$ cat config.mk
export PLATFORM = asap7
export DESIGN_NAME = cw_descrambler
export DESIGN_NICKNAME = d
export VERILOG_FILES = /design/src/rtl/cw_pkg.sv /design/src/rtl/cw_cam16.sv /design/src/rtl/cw_descrambler.sv
export SDC_FILE = /design/constraint.sdc
export NUM_CORES = 1
export LEC_CHECK = 0
export BUFFER_PORTS_ARGS = -buffer_cell BUFx4_ASAP7_75t_R
export CAP_MARGIN = 20
export CORE_ASPECT_RATIO = 1.2
export CORE_MARGIN = 1
export CORE_UTILIZATION = 50
export CORNER = TC
export CTS_CLUSTER_DIAMETER = 30
export CTS_CLUSTER_SIZE = 30
export DETAILED_ROUTE_END_ITERATION = 12
export PLACE_DENSITY_LB_ADDON = 0.15
export SYNTH_ARGS = -nofsm -noshare
export SYNTH_HDL_FRONTEND = slang
export SYNTH_HIERARCHICAL = 1
export SYNTH_MINIMUM_KEEP_SIZE = 0
export SYNTH_SLANG_ARGS = --single-unit
export TNS_END_PERCENT = 30
$ cat constraint.sdc
# times in ps, capacitances in fF
create_clock -name dec_clk -period 715 [get_ports dec_clk]
set_input_delay 71.5 -clock dec_clk [delete_from_list [all_inputs] [get_ports dec_clk]]
set_output_delay 71.5 -clock dec_clk [all_outputs]
set_load 0.5 [all_outputs]
$ cat src/rtl/cw_pkg.sv
`default_nettype none
// ============================================================================
//  Package  : cw_pkg
//  Purpose  : Shared definitions for the counter-XOR-ROM codeword link.
//             Holds the 16-entry codebook (the same table that fills the
//             transmitter ROM16x8), the lock-FSM state encoding and the
//             keystream width.
//  Revision : 1.0  initial release
// ============================================================================
package cw_pkg;

   // Keystream (and data index) width
   localparam int KW = 4;

   // Codebook: entry i is the codeword that carries index i.
   // All entries are unique so the inverse lookup has at most one hit.
   localparam logic [7:0] CODEBOOK [0:15] = '{
      8'h1B, 8'h2D, 8'h36, 8'h47, 8'h59, 8'h6A, 8'h74, 8'h8E,
      8'h93, 8'hA5, 8'hB8, 8'hC6, 8'hD1, 8'hE3, 8'hF2, 8'h0F
   };

   // Lock FSM encoding
   typedef enum logic [0:0] {
      HUNT = 1'b0,
      LOCK = 1'b1
   } state_t;

endpackage
`default_nettype wire

$ cat src/rtl/cw_cam16.sv
`default_nettype none
// ============================================================================
//  Module   : cw_cam16
//  Purpose  : Combinational inverse codebook lookup (16-entry CAM).
//  Ports    : code_i   [7:0]    codeword to search for
//             match_o           codeword found in the codebook
//             idx_o    [KW-1:0] index of the matching entry (0 when no match)
//  Revision : 1.0  initial release
// ============================================================================
module cw_cam16
   import cw_pkg::*;
(
   input  logic [7:0]    code_i,
   output logic          match_o,
   output logic [KW-1:0] idx_o
);

   logic [15:0] hit_w;

   for (genvar i = 0; i < 16; i++) begin : g_entry
      assign hit_w[i] = (code_i == CODEBOOK[i]);
   end

   // Entries are unique, so OR-ing the indices of all hits yields the index
   // of the single hit without a priority chain.
   always_comb begin
      idx_o = '0;
      for (int i = 0; i < 16; i++) begin
         if (hit_w[i]) begin
            idx_o = idx_o | KW'(i);
         end
      end
   end

   assign match_o = |hit_w;

endmodule
`default_nettype wire

$ cat src/rtl/cw_descrambler.sv
`default_nettype none
// ============================================================================
//  Module   : cw_descrambler
//  Purpose  : Receive-side codeword descrambler. Inverse-maps each received
//             codeword to a 4-bit index, removes the counter keystream and
//             tracks keystream alignment with a HUNT/LOCK FSM.
//  Params   : MAXERR  consecutive invalid codewords in LOCK before HUNT (1..15)
//             ECW     width of the saturating error counter
//  Ports    : dec_clk, dec_rst (async, active-high)
//             dec_in[7:0], dec_vld, dec_sync         received beat
//             dec_out[3:0], dec_ovld, dec_err         registered beat result
//             dec_locked                              FSM is in LOCK
//             dec_errcnt[ECW-1:0]                     total invalid codewords
//  Revision : 1.0  initial release
// ============================================================================
module cw_descrambler
   import cw_pkg::*;
#(
   parameter int MAXERR = 4,
   parameter int ECW    = 8
) (
   input  logic           dec_clk,
   input  logic           dec_rst,
   input  logic [7:0]     dec_in,
   input  logic           dec_vld,
   input  logic           dec_sync,
   output logic [KW-1:0]  dec_out,
   output logic           dec_ovld,
   output logic           dec_err,
   output logic           dec_locked,
   output logic [ECW-1:0] dec_errcnt
);

   logic          match_w;
   logic [KW-1:0] idx_w;

   cw_cam16 u_cam (
      .code_i  (dec_in),
      .match_o (match_w),
      .idx_o   (idx_w)
   );

   state_t         state_q;
   logic [KW-1:0]  k_q;
   logic [3:0]     run_q;
   logic [ECW-1:0] errcnt_q;
   logic [KW-1:0]  out_q;
   logic           ovld_q;
   logic           err_q;

   // Next-value helpers
   logic [KW-1:0]  k_d;
   logic [3:0]     run_d;
   logic [ECW-1:0] errcnt_d;
   logic           run_hit_w;

   assign k_d       = k_q + KW'(1);
   assign run_d     = run_q + 4'd1;
   assign errcnt_d  = (&errcnt_q) ? errcnt_q : errcnt_q + ECW'(1);
   // This invalid beat completes the run of MAXERR consecutive errors
   assign run_hit_w = (run_d == 4'(MAXERR));

   always_ff @(posedge dec_clk or posedge dec_rst) begin
      if (dec_rst) begin
         state_q  <= HUNT;
         k_q      <= '0;
         run_q    <= '0;
         errcnt_q <= '0;
         out_q    <= '0;
         ovld_q   <= 1'b0;
         err_q    <= 1'b0;
      end else begin
         // Pulses default low; dec_out holds its last value between beats
         ovld_q <= 1'b0;
         err_q  <= 1'b0;
         if (dec_vld) begin
            case (state_q)
               HUNT: begin
                  // Only sync beats are looked at while hunting
                  if (dec_sync) begin
                     if (match_w) begin
                        out_q   <= idx_w;          // K = 0 on the sync beat
                        ovld_q  <= 1'b1;
                        k_q     <= KW'(1);
                        run_q   <= '0;
                        state_q <= LOCK;
                     end else begin
                        err_q    <= 1'b1;
                        errcnt_q <= errcnt_d;
                     end
                  end
               end
               LOCK: begin
                  ovld_q <= 1'b1;
                  if (match_w) begin
                     run_q <= '0;
                     if (dec_sync) begin
                        // Re-align: this beat was sent with counter 0
                        out_q <= idx_w;
                        k_q   <= KW'(1);
                     end else begin
                        out_q <= idx_w ^ k_q;
                        k_q   <= k_d;
                     end
                  end else begin
                     out_q    <= '0;
                     err_q    <= 1'b1;
                     errcnt_q <= errcnt_d;
                     if (run_hit_w) begin
                        state_q <= HUNT;
                        k_q     <= '0;
                        run_q   <= '0;
                     end else begin
                        k_q   <= k_d;
                        run_q <= run_d;
                     end
                  end
               end
               default: state_q <= HUNT;
            endcase
         end
      end
   end

   assign dec_out    = out_q;
   assign dec_ovld   = ovld_q;
   assign dec_err    = err_q;
   assign dec_locked = (state_q == LOCK);
   assign dec_errcnt = errcnt_q;

endmodule
`default_nettype wire

# Word-level counts from Yosys, hierarchy flattened
# Index checks and enable logic that the tools add are counted.
# totals
register_bits,23
latch_bits,0
ram_bits,0
rom_bits,0
in_bits,12
out_inout_bits,15
wordCells,81
n_memories,0
# op_classes
addsub,3
multipliers,0
div_mod_pow,0
magnitude_cmp,0
eq_ne,19
n_shift,0
muxes,46
bitwise_logic,2
n_reduce_logical,4
# ops
cell,count
$mux W4,21
$eq A8 B8 Y1 const B,8
$eq A8 B7 Y1 const B,4
$mux W8,3
$pmux W4 S2,3
$eq A8 B6 Y1 const B,2
$pmux W8 S2,1
$reduce_or A16 Y1,1
$mux W3,4
$mux W1,9
$add A4 B1 Y4 const B,2
$add A8 B1 Y8 const B,1
$eq A8 B4 Y1 const B,1
$eq A8 B5 Y1 const B,1
$reduce_and A8 Y1,1
$pmux W1 S2,3
$eq A4 B3 Y1 const B,1
$mux W2,2
$ne A2 B2 Y1 const B,2
$xor A4 B4 Y4,1
$reduce_and A3 Y1,1
$reduce_and A2 Y1,1
$not A1 Y1,1

# Depth between registers and ports, before layout
# Gate-level depths: netlist (run 1).
# depth
word_depth,20
mapped_depth,12

# Modules after synthesis
# Netlist (run 1), hierarchy kept.
# modules_own_cells
mod,instances,cells_each,area_each_um2,seq_area_each_um2
cw_descrambler,1,128,18.794,8.719
cw_cam16,1,57,5.628,0.000

# Worst setup path before layout (run 1)
# Ideal clock, no wire load.
# synth_path
path_type,input port to flip-flop
start,in dec_in[5]
end,reg errcnt_q[5] (netlist: dec_errcnt[5])
setup_time_ps,28.1
arrival_time_ps,365.5
required_time_ps,686.9
setup_slack_ps,321.4
cell_stages,12
n_path_buf,3
cell_sequence,BUFx6f -> INVx2 -> AND2x4 -> AO32x1 -> AO32x1 -> OR4x1 -> BUFx6f -> INVx2 -> OA211x2 -> BUFx6f -> AND4x2 -> XNOR2x1
# synth_between
elab_chain_len,5
word_cells_on_any_way,20
classes_between,eq/ne: 16; mux: 3; reduce/logical: 1
# synth_rtl
element,line_no,source
"start, declared",cw_descrambler.sv:24,"input logic [7:0] dec_in,"
$eq A8 B5 Y1 (tied with other cells),cw_cam16.sv:21,assign hit_w[i] = (code_i == CODEBOOK[i]);
$reduce_or A16 Y1 *,cw_cam16.sv:35,assign match_o = |hit_w;
via match_w,cw_descrambler.sv:34,logic match_w;
$mux W8 *,-,
$mux W8,-,
$pmux W8 S2 *,-,
"end signal, assigned",cw_descrambler.sv:89,errcnt_q <= errcnt_d;
"end signal, assigned",cw_descrambler.sv:108,errcnt_q <= errcnt_d;
"end, declared",cw_descrambler.sv:46,logic [ECW-1:0] errcnt_q;
# Mark *: on every way through the listed nets, which the timed path passes. The rest lies on a longest branch. The select of a mux whose other input is x is not followed.
# A chain may end at the register's enable or synchronous reset.

# Worst setup path in the final report (run 1)
# layout_path
start,in dec_in[2]
end,reg k_q[3]
# layout_between
elab_chain_len,4
word_cells_on_any_way,21
classes_between,eq/ne: 17; mux: 2; reduce/logical: 2
# layout_rtl
element,line_no,source
$eq A8 B5 Y1 (tied with other cells),cw_cam16.sv:21,
$reduce_or A16 Y1 *,cw_cam16.sv:35,
via match_w,cw_descrambler.sv:34,
$mux W4 or $ne A2 B2 Y1 (tied branches),-,
$pmux W4 S2 or $reduce_and A3 Y1 (tied branches),-,
"end signal, assigned",cw_descrambler.sv:103,k_q <= k_d;
"end signal, assigned",cw_descrambler.sv:114,k_q <= k_d;
"end, declared",cw_descrambler.sv:44,logic [KW-1:0] k_q;
# Mark *: on every way through the listed nets, which the timed path passes. The rest lies on a longest branch.

==> results of run 1 <==
## per-layer routing
metal	global-route usage	wire length, um	vias up
M1	-	-	707
M2	0.135	142	956
M3	0.154	228	86
M4	0.0152	24	23
M5	0.0301	22	0
M6	0	0	0
M7	0	0	-
## cells by family after synthesis
kind of cell,Yosys count,synth area share
other cells,1,0.00179
buf+inv,42,0.124
simple gates,73,0.291
flops,23,0.357
xor+xnor,7,0.0478
compound gates,39,0.179
## power by group through the flow
stage / Clock [mW] / Combinational [mW] / Sequential, mW
after floorplan: 0 / 0.0484 / 0.0589
after global placement: 0 / 0.0613 / 0.0621
after detailed placement: 0 / 0.0617 / 0.0622
after CTS: 0.0223 / 0.0618 / 0.0609
after global routing: 0.0230 / 0.0651 / 0.0620
final: 0.0217 / 0.0615 / 0.0608
## through the flow
stage               hold slack, ps  std cells   util  instance area (um^2)
floorplan                     59.9        207      -                  25.4
global placement              63.2        281  0.594                  28.4
detailed placement            64.3        281  0.594                  28.4
CTS                           46.3        285  0.603                  28.8
global route                  46.0        285  0.603                  28.8
finish                        48.5        285  0.603                  28.8
## final timing paths
check / from / endpoint / slack (ps)
worst min-delay path: dec_vld / k_q[0]$_DFFE_PP0P_ / 49
max in group asynchronous: dec_rst / dec_out[2]$_DFFE_PP0P_ / 608
worst min register to register: dec_errcnt[6]$_DFFE_PP0P_ / dec_errcnt[6]$_DFFE_PP0P_ / 62
min in group asynchronous: dec_rst / dec_errcnt[0]$_DFFE_PP0P_ / 73
worst max-delay path: dec_in[2] / k_q[3]$_DFFE_PP0P_ / 323
worst max register to register: dec_locked$_DFFE_PP0P_ / k_q[3]$_DFFE_PP0P_ / 441
## final cells by class
type | instances | area (um^2) | area share
multi-input combinational | 119 | 12.6 | 0.439
sequential | 23 | 8.72 | 0.303
timing repair buffer | 26 | 2.65 | 0.0921
inverter | 34 | 1.74 | 0.0602
tap | 56 | 1.63 | 0.0567
tie | 23 | 1.01 | 0.0349
clock buffer | 4 | 0.423 | 0.0147
## registers in the layout, indices dropped and copies added (netlist names)
signal	count
dec_locked	1
run_q	4
dec_err	1
dec_ovld	1
k_q	4
dec_out	4
dec_errcnt	8
## layout by cell type (no fill, tap or decap), drive strengths merged, types with 5 or more instances in the layout
cell type / synthesis / layout
INV: 34 / 34
BUF: 8 / 30
DFFASRHQN: 23 / 23
TIEHI: 1 / 23
AND4: 15 / 15
AO21: 14 / 14
NOR2: 11 / 11
AND3: 10 / 10
OR3: 9 / 9
AND2: 9 / 9
AO32: 8 / 8
XNOR2: 7 / 7
OR4: 6 / 6
OA21: 6 / 6
NAND2: 5 / 5
## critical path: stages
cell and delay [ps]:
BUFx4 27, INVx2 14, NOR2x1 20, AND5x1 32, OR4x1 45, OR4x1 68, NAND2x1 34, AO21x1 54
INVx5 18, AND5x1 27, AO21x2 24
==> flow_summary.yaml, run 1 <==
worst_setup_path:
  start_kind: "input port"
  crit_arrival_ps: 439
  worst_ep_required_time_ps: 762
  worst_setup_path_end_kind: "flip-flop"
  path_max_fanout: 11
  path_class: "input port to flip-flop"
  reg2reg_depth: 4
clocking:
  cts-root-buf: "BUFx2"
  cts.path.max_buffers: 2
  cts_htree_levels: 1
  ctsResizeCount: 0
  holdBufCountCts: 0
  clock_latency_ps: 48
  post-cts-setup-buffer-count: 0
  numCtsBuffers: 3
  clkTransAtPathRegs_ps: 39
  cts_tree: "built"
  clock-sinks: 23
global_routing:
  grt_pass1_vias: 1694
  overflow: 0
  grtUsageTotal: 0.0690
  grt_first_pass_wirelength_um: 715
  grt_max_degree: 24
timing:
  fin_skew_ps: 4.04
  clock.fmax_ghz: 2.55
  report.final.slew_viol_count: 0
  rsz0062_at_grt: "no"
  period_share: 0.549
  finalSetupViolCount: 0
  layout_min_cycle_time_ps: 392
  worst_pin_slew_ps: 194
  tns_ps: 0
  worst_slack_ps: 323
  maxSlewHeadroom: 0.394
  finalHoldViolations: 0
routing:
  drt-initial-drc-count: 34
  drc: 0
  ant_nets: 0
  via_per_inst: 6.22
  wl_per_cell_um: 1.47
  drtPass1Iterations: 2
  wirelength_um: 418
  vias: 1772
finish:
  drive_gt1_frac: 0.297
  syn_to_final_growth_pct: 18.0
  nets: 242
  diodes: 0
  fill_cells: 265
placed_design:
  gp_congestion: 0.504
  post-place-ws_ps: 271
  hpwl_um: 346
  port_buffers: 26
synthesis:
  yosys_warnings: 33
  synth-seq-area-share: 0.357
  synth_area_leaders: "DFFASRHQNx1 36%, AND4x1 5.9%, AO21x1 4.7%, INVx1 4.7%, BUFx6f 4.2%"
  synth_top_area_cell: "DFFASRHQNx1"
  ys_types: 34
  ys_seq_elements: 23
  postSynthCellCount: 185
  synthArstFlopShare: 1.00
  avgSynthCellArea_um2: 0.132
  ys_top_cells_by_count: "26 x INVx1, 23 x DFFASRHQNx1, 14 x AND4x1"
  yosysMostFrequentCell: "INVx1"
  yosysTopAreaCellShare: 0.357
  synth_flop_cell: "DFFASRHQNx1"
  syn_area_um2: 24.4
pwr:
  p_comb_frac: 0.427
  internal_power_mw: 0.0896
  p_sw_mw: 0.0543
  leakagePower_nw: 22.5
  powerDensity_nw_per_um2: 5000
  p_total_mw: 0.144
  share_seq_of_total_power: 0.423
  p_clk_frac: 0.151
  irDropWorstVdd_v: 0.00111
  switching_share: 0.377
floorplan:
  die_height_um: 9.66
  die_w_um: 8.38
  pin_count: 27
  die_area_um2: 80.9
  core_region_area_um2: 47.8
  rows: 28
  initial_core_util: 0.511
flow_run:
  max_cap_viol_count: 0
min_path:
  hp-class: "input port to flip-flop"
  min_path_cells: 2
status:
  status: "completed"
(Power assumes the default switching activity.)
==> run 2, diff against run 1 <==
- clock period: 715 -> 400 ps (I/O delays scaled with it)
==> flow_summary.yaml, run 2 (same netlist as run 1, synthesis figures left out) <==
timing:
  layout_min_cycle_time_ps: 337
  maxSlewHeadroom: 0.395
  report.final.slew_viol_count: 0
  tns_ps: 0
  finalSetupViolCount: 0
  finalHoldViolations: 0
  worst_pin_slew_ps: 193
  clock.fmax_ghz: 2.96
  rsz0062_at_grt: "no"
  period_share: 0.843
  fin_skew_ps: 4.39
pwr:
  share_seq_of_total_power: 0.419
  irDropWorstVdd_v: 0.00224
  leakagePower_nw: 23.2
  p_sw_mw: 0.0972
  p_comb_frac: 0.430
  internal_power_mw: 0.161
  powerDensity_nw_per_um2: 8870
  switching_share: 0.376
  p_clk_frac: 0.151
worst_setup_path:
  r2r-start: "dec_locked$_DFFE_PP0P_"
  startpoint: "dec_in[2]"
  worst_setup_path_end_kind: "flip-flop"
  path_class: "input port to flip-flop"
  reg2reg_depth: 5
  cp-endpoint: "k_q[3]$_DFFE_PP0P_"
  crit_arrival_ps: 371
  r2r_end: "dec_errcnt[0]$_DFFE_PP0P_"
  rrSetupSlack_ps: 142
  path_max_fanout: 6
  start_kind: "input port"
  worst_ep_required_time_ps: 434
placed_design:
  dpl-instance-area_um2: 28.7
  dp.cells: 285
  gp_congestion: 0.498
  port_buffers: 26
  hpwl_um: 340
routing:
  wl_per_cell_um: 1.43
  vias: 1785
  drt-initial-drc-count: 31
  drc: 0
  ant_nets: 0
  wirelength_um: 412
  drtPass1Iterations: 3
  via_per_inst: 6.18
finish:
  diodes: 0
  syn_to_final_growth_pct: 19.4
  largest_reg_flops: 8
  stdcell_area_um2: 29.2
  instances_no_fill: 289
  nets: 246
  drive_gt1_frac: 0.309
  layout_common_cells: "26 x INVx1, 26 x BUFx4, 23 x DFFASRHQNx1, 23 x TIEHIx1, 14 x AND4x1"
global_routing:
  grt_pass1_vias: 1693
  grt_first_pass_wirelength_um: 699
  grt_max_degree: 24
  grtUsageTotal: 0.0674
  overflow: 0
clocking:
  post-cts-setup-buffer-count: 0
  clock_latency_ps: 49
  clock-sinks: 23
  numCtsBuffers: 3
  cts_htree_levels: 1
  clkTransAtPathRegs_ps: 39
  cts_tree: "built"
  cts-root-buf: "BUFx2"
  holdBufCountCts: 0
  cts.path.max_buffers: 2
  ctsResizeCount: 0
floorplan:
  die_w_um: 8.38
  die_area_um2: 80.9
  pin_count: 27
  core_region_area_um2: 47.8
  die_height_um: 9.66
  rows: 28
  initial_core_util: 0.511
status:
  status: "completed"
flow_run:
  max_cap_viol_count: 0
min_path:
  hp-class: "input port to flip-flop"
-- run 2: power by group through the flow --
stage,logic [mW],registers (mW),clock network (mW)
floorplan,0.0866,0.105,0
global placement,0.111,0.111,0
detailed placement,0.112,0.111,0
CTS,0.112,0.109,0.0401
global route,0.118,0.111,0.0417
finish,0.111,0.108,0.0390
-- run 2: worst min-delay path by stage --
stage                     depth (start not counted)                         to                 startpoint  slack (ps)
final                                             2         k_q[0]$_DFFE_PP0P_                    dec_vld          18
after global routing                              2         k_q[0]$_DFFE_PP0P_                    dec_vld          15
after CTS                                         2         k_q[0]$_DFFE_PP0P_                    dec_vld          16
after detailed placement                          1  dec_errcnt[6]$_DFFE_PP0P_  dec_errcnt[6]$_DFFE_PP0P_          63
after global placement                            1  dec_errcnt[6]$_DFFE_PP0P_  dec_errcnt[6]$_DFFE_PP0P_          62
after floorplan                                   1         k_q[0]$_DFFE_PP0P_                    dec_vld          48
-- run 2: final cells by class --
class	count	area, um^2
fillers	280	18.6
multi-input cells	119	12.6
flip-flops and latches	23	8.72
repair buffers	30	3.00
inverters	34	1.74
well taps	56	1.63
tie cells	23	1.01
clock buffers	4	0.423
-- run 2: worst max-delay path: stages --
cell and delay, ps:
BUFx4 27, INVx2 14, NOR2x1 21, AND5x1 33
OR4x1 45, OR4x1 49, BUFx3 31, AOI21x1 12
OA31x2 39, AND5x1 43, AO21x2 18
-- run 2: per-layer routing --
metal	routed length, um	track usage	up-vias
M1	-	-	714
M6	0	0	0
M5	20	0.0273	0
M2	151	0.138	984
M4	25	0.0163	17
M7	0	0	-
M3	215	0.146	70
-- run 2: metrics by stage --
| stage | util | setup WS [ps] | hold slack [ps] | power, mW |
|---|---|---|---|---|
| floorplan | - | 37.9 | 47.9 | 0.192 |
| global placement | 0.602 | 16.3 | 62.1 | 0.222 |
| detailed placement | 0.602 | 12.6 | 62.8 | 0.223 |
| CTS | 0.611 | 66.2 | 15.5 | 0.261 |
| global route | 0.611 | 56.2 | 15.4 | 0.270 |
| finish | 0.611 | 62.7 | 18.0 | 0.259 |
==> run 3, diff against run 2 <==
- clock period: 400 -> 340 ps (I/O delays scaled with it)
==> flow_summary.yaml, run 3 (same netlist as run 1, synthesis figures left out) <==
placed_design:
  dp.cells: 300
  post-place-ws_ps: -33.9
  port_buffers: 26
  gp_congestion: 0.498
  hpwl_um: 355
routing:
  drc: 0
  wl_per_cell_um: 1.42
  wl_m3_um: 231
  vias: 1853
  wirelength_um: 433
  drtPass1Iterations: 2
  ant_nets: 0
  drt-initial-drc-count: 18
  m4_length_um: 26
  via_per_inst: 6.10
  wl_m2_um: 160
pwr:
  p_comb_frac: 0.441
  share_seq_of_total_power: 0.411
  p_total_mw: 0.312
  switching_share: 0.373
  powerDensity_nw_per_um2: 10100
  internal_power_mw: 0.196
  p_clk_frac: 0.147
  p_sw_mw: 0.116
  irDropWorstVdd_v: 0.00209
  leakagePower_nw: 26.1
clocking:
  cts.path.max_buffers: 2
  cts_htree_levels: 1
  cts-root-buf: "BUFx2"
  holdBufCountCts: 0
  clkTransAtPathRegs_ps: 39
  ctsResizeCount: 0
  numCtsBuffers: 3
  clock_latency_ps: 48
  post-cts-setup-buffer-count: 0
  cts_tree: "built"
  clock-sinks: 23
worst_setup_path:
  worstPathCellList: "BUFx4, AND2x2, AND2x4, AND2x4, OR4x1, OR4x1, BUFx3, AOI21x1, OA31x2, AND5x1, AO21x2"
  worst_ep_required_time_ps: 374
  path_class: "input port to flip-flop"
  cp-endpoint: "k_q[3]$_DFFE_PP0P_"
  crit_family: "simple AND/OR/NAND/NOR gates"
  slowest_stage: "OR4x1"
  cp_num_buf_inv: 2
  crit_cells: 11
  slowest_delay_ps: 50
  reg2reg_depth: 4
  r2r-start: "dec_locked$_DFFE_PP0P_"
  rrSetupSlack_ps: 83
  crit_arrival_ps: 356
  startpoint: "dec_in[0]"
  r2r_end: "k_q[3]$_DFFE_PP0P_"
  path_max_fanout: 6
  start_kind: "input port"
  worst_setup_path_end_kind: "flip-flop"
global_routing:
  grt_max_degree: 24
  grt_pass1_vias: 1758
  overflow: 0
  grtUsageTotal: 0.0706
  grt_first_pass_wirelength_um: 728
timing:
  clock.fmax_ghz: 3.11
  finalHoldViolations: 0
  tns_ps: 0
  report.final.slew_viol_count: 0
  maxSlewHeadroom: 0.397
  rsz0062_at_grt: "no"
  finalSetupViolCount: 0
  worst_slack_ps: 18.0
  worst_pin_slew_ps: 193
  fin_skew_ps: 4.01
  layout_min_cycle_time_ps: 322
  period_share: 0.947
finish:
  layout_common_cells: "26 x INVx1, 26 x BUFx4, 23 x DFFASRHQNx1, 23 x TIEHIx1, 17 x BUFx3"
  fill_cells: 280
  instances_no_fill: 304
  fin_util: 0.646
  largest_reg_flops: 8
  syn_to_final_growth_pct: 26.3
  drive_gt1_frac: 0.359
  nets: 261
  diodes: 0
floorplan:
  die_w_um: 8.38
  core_region_area_um2: 47.8
  initial_core_util: 0.511
  die_area_um2: 80.9
  die_height_um: 9.66
  pin_count: 27
  rows: 28
flow_run:
  max_cap_viol_count: 0
status:
  status: "completed"
min_path:
  hp-class: "input port to flip-flop"
-- run 3: worst min-delay path by stage --
stage / startpoint / endpoint / slack, ps / cells past startpoint
3_5_place_dp: dec_errcnt[6]$_DFFE_PP0P_ / dec_errcnt[6]$_DFFE_PP0P_ / 64 / 1
4_1_cts: dec_vld / k_q[0]$_DFFE_PP0P_ / 8 / 2
6_report: dec_vld / k_q[0]$_DFFE_PP0P_ / 9 / 2
3_3_place_gp: dec_errcnt[6]$_DFFE_PP0P_ / dec_errcnt[6]$_DFFE_PP0P_ / 62 / 1
5_1_grt: dec_vld / k_q[0]$_DFFE_PP0P_ / 7 / 2
2_1_floorplan: dec_vld / k_q[0]$_DFFE_PP0P_ / 42 / 1
-- run 3: per-layer routing --
metal,part of all wire,track usage,vias to the layer above
M7,0,0,-
M4,0.060,0.0126,16
M3,0.53,0.155,79
M6,0,0,0
M1,-,-,743
M2,0.37,0.146,1015
M5,0.035,0.0290,0
-- run 3: power groups by stage --
stage                     clock network (mW)  logic [mW]  registers [mW]
after global placement                     0       0.137           0.131
after global routing                  0.0490       0.145           0.131
after floorplan                            0       0.103           0.124
after CTS                             0.0468       0.138           0.128
final                                 0.0459       0.138           0.128
after detailed placement                   0       0.138           0.131
-- run 3: cell type report --
class | instances | area, um^2 | share of cell area
tap | 56 | 1.63 | 0.0530
sequential | 23 | 8.72 | 0.283
inverter | 34 | 1.75 | 0.0567
tie | 23 | 1.01 | 0.0326
multi-input combinational | 119 | 12.9 | 0.417
timing repair buffer | 45 | 4.43 | 0.144
clock buffer | 4 | 0.423 | 0.0137
-- run 3: stage by stage --
| step | instance area, um^2 | hold slack (ps) |
|---|---|---|
| after global routing | 30.8 | 7.02 |
| final | 30.8 | 8.84 |
| after floorplan | 25.9 | 41.9 |
| after CTS | 30.8 | 7.81 |
| after detailed placement | 30.4 | 63.8 |
| after global placement | 30.4 | 62.4 |
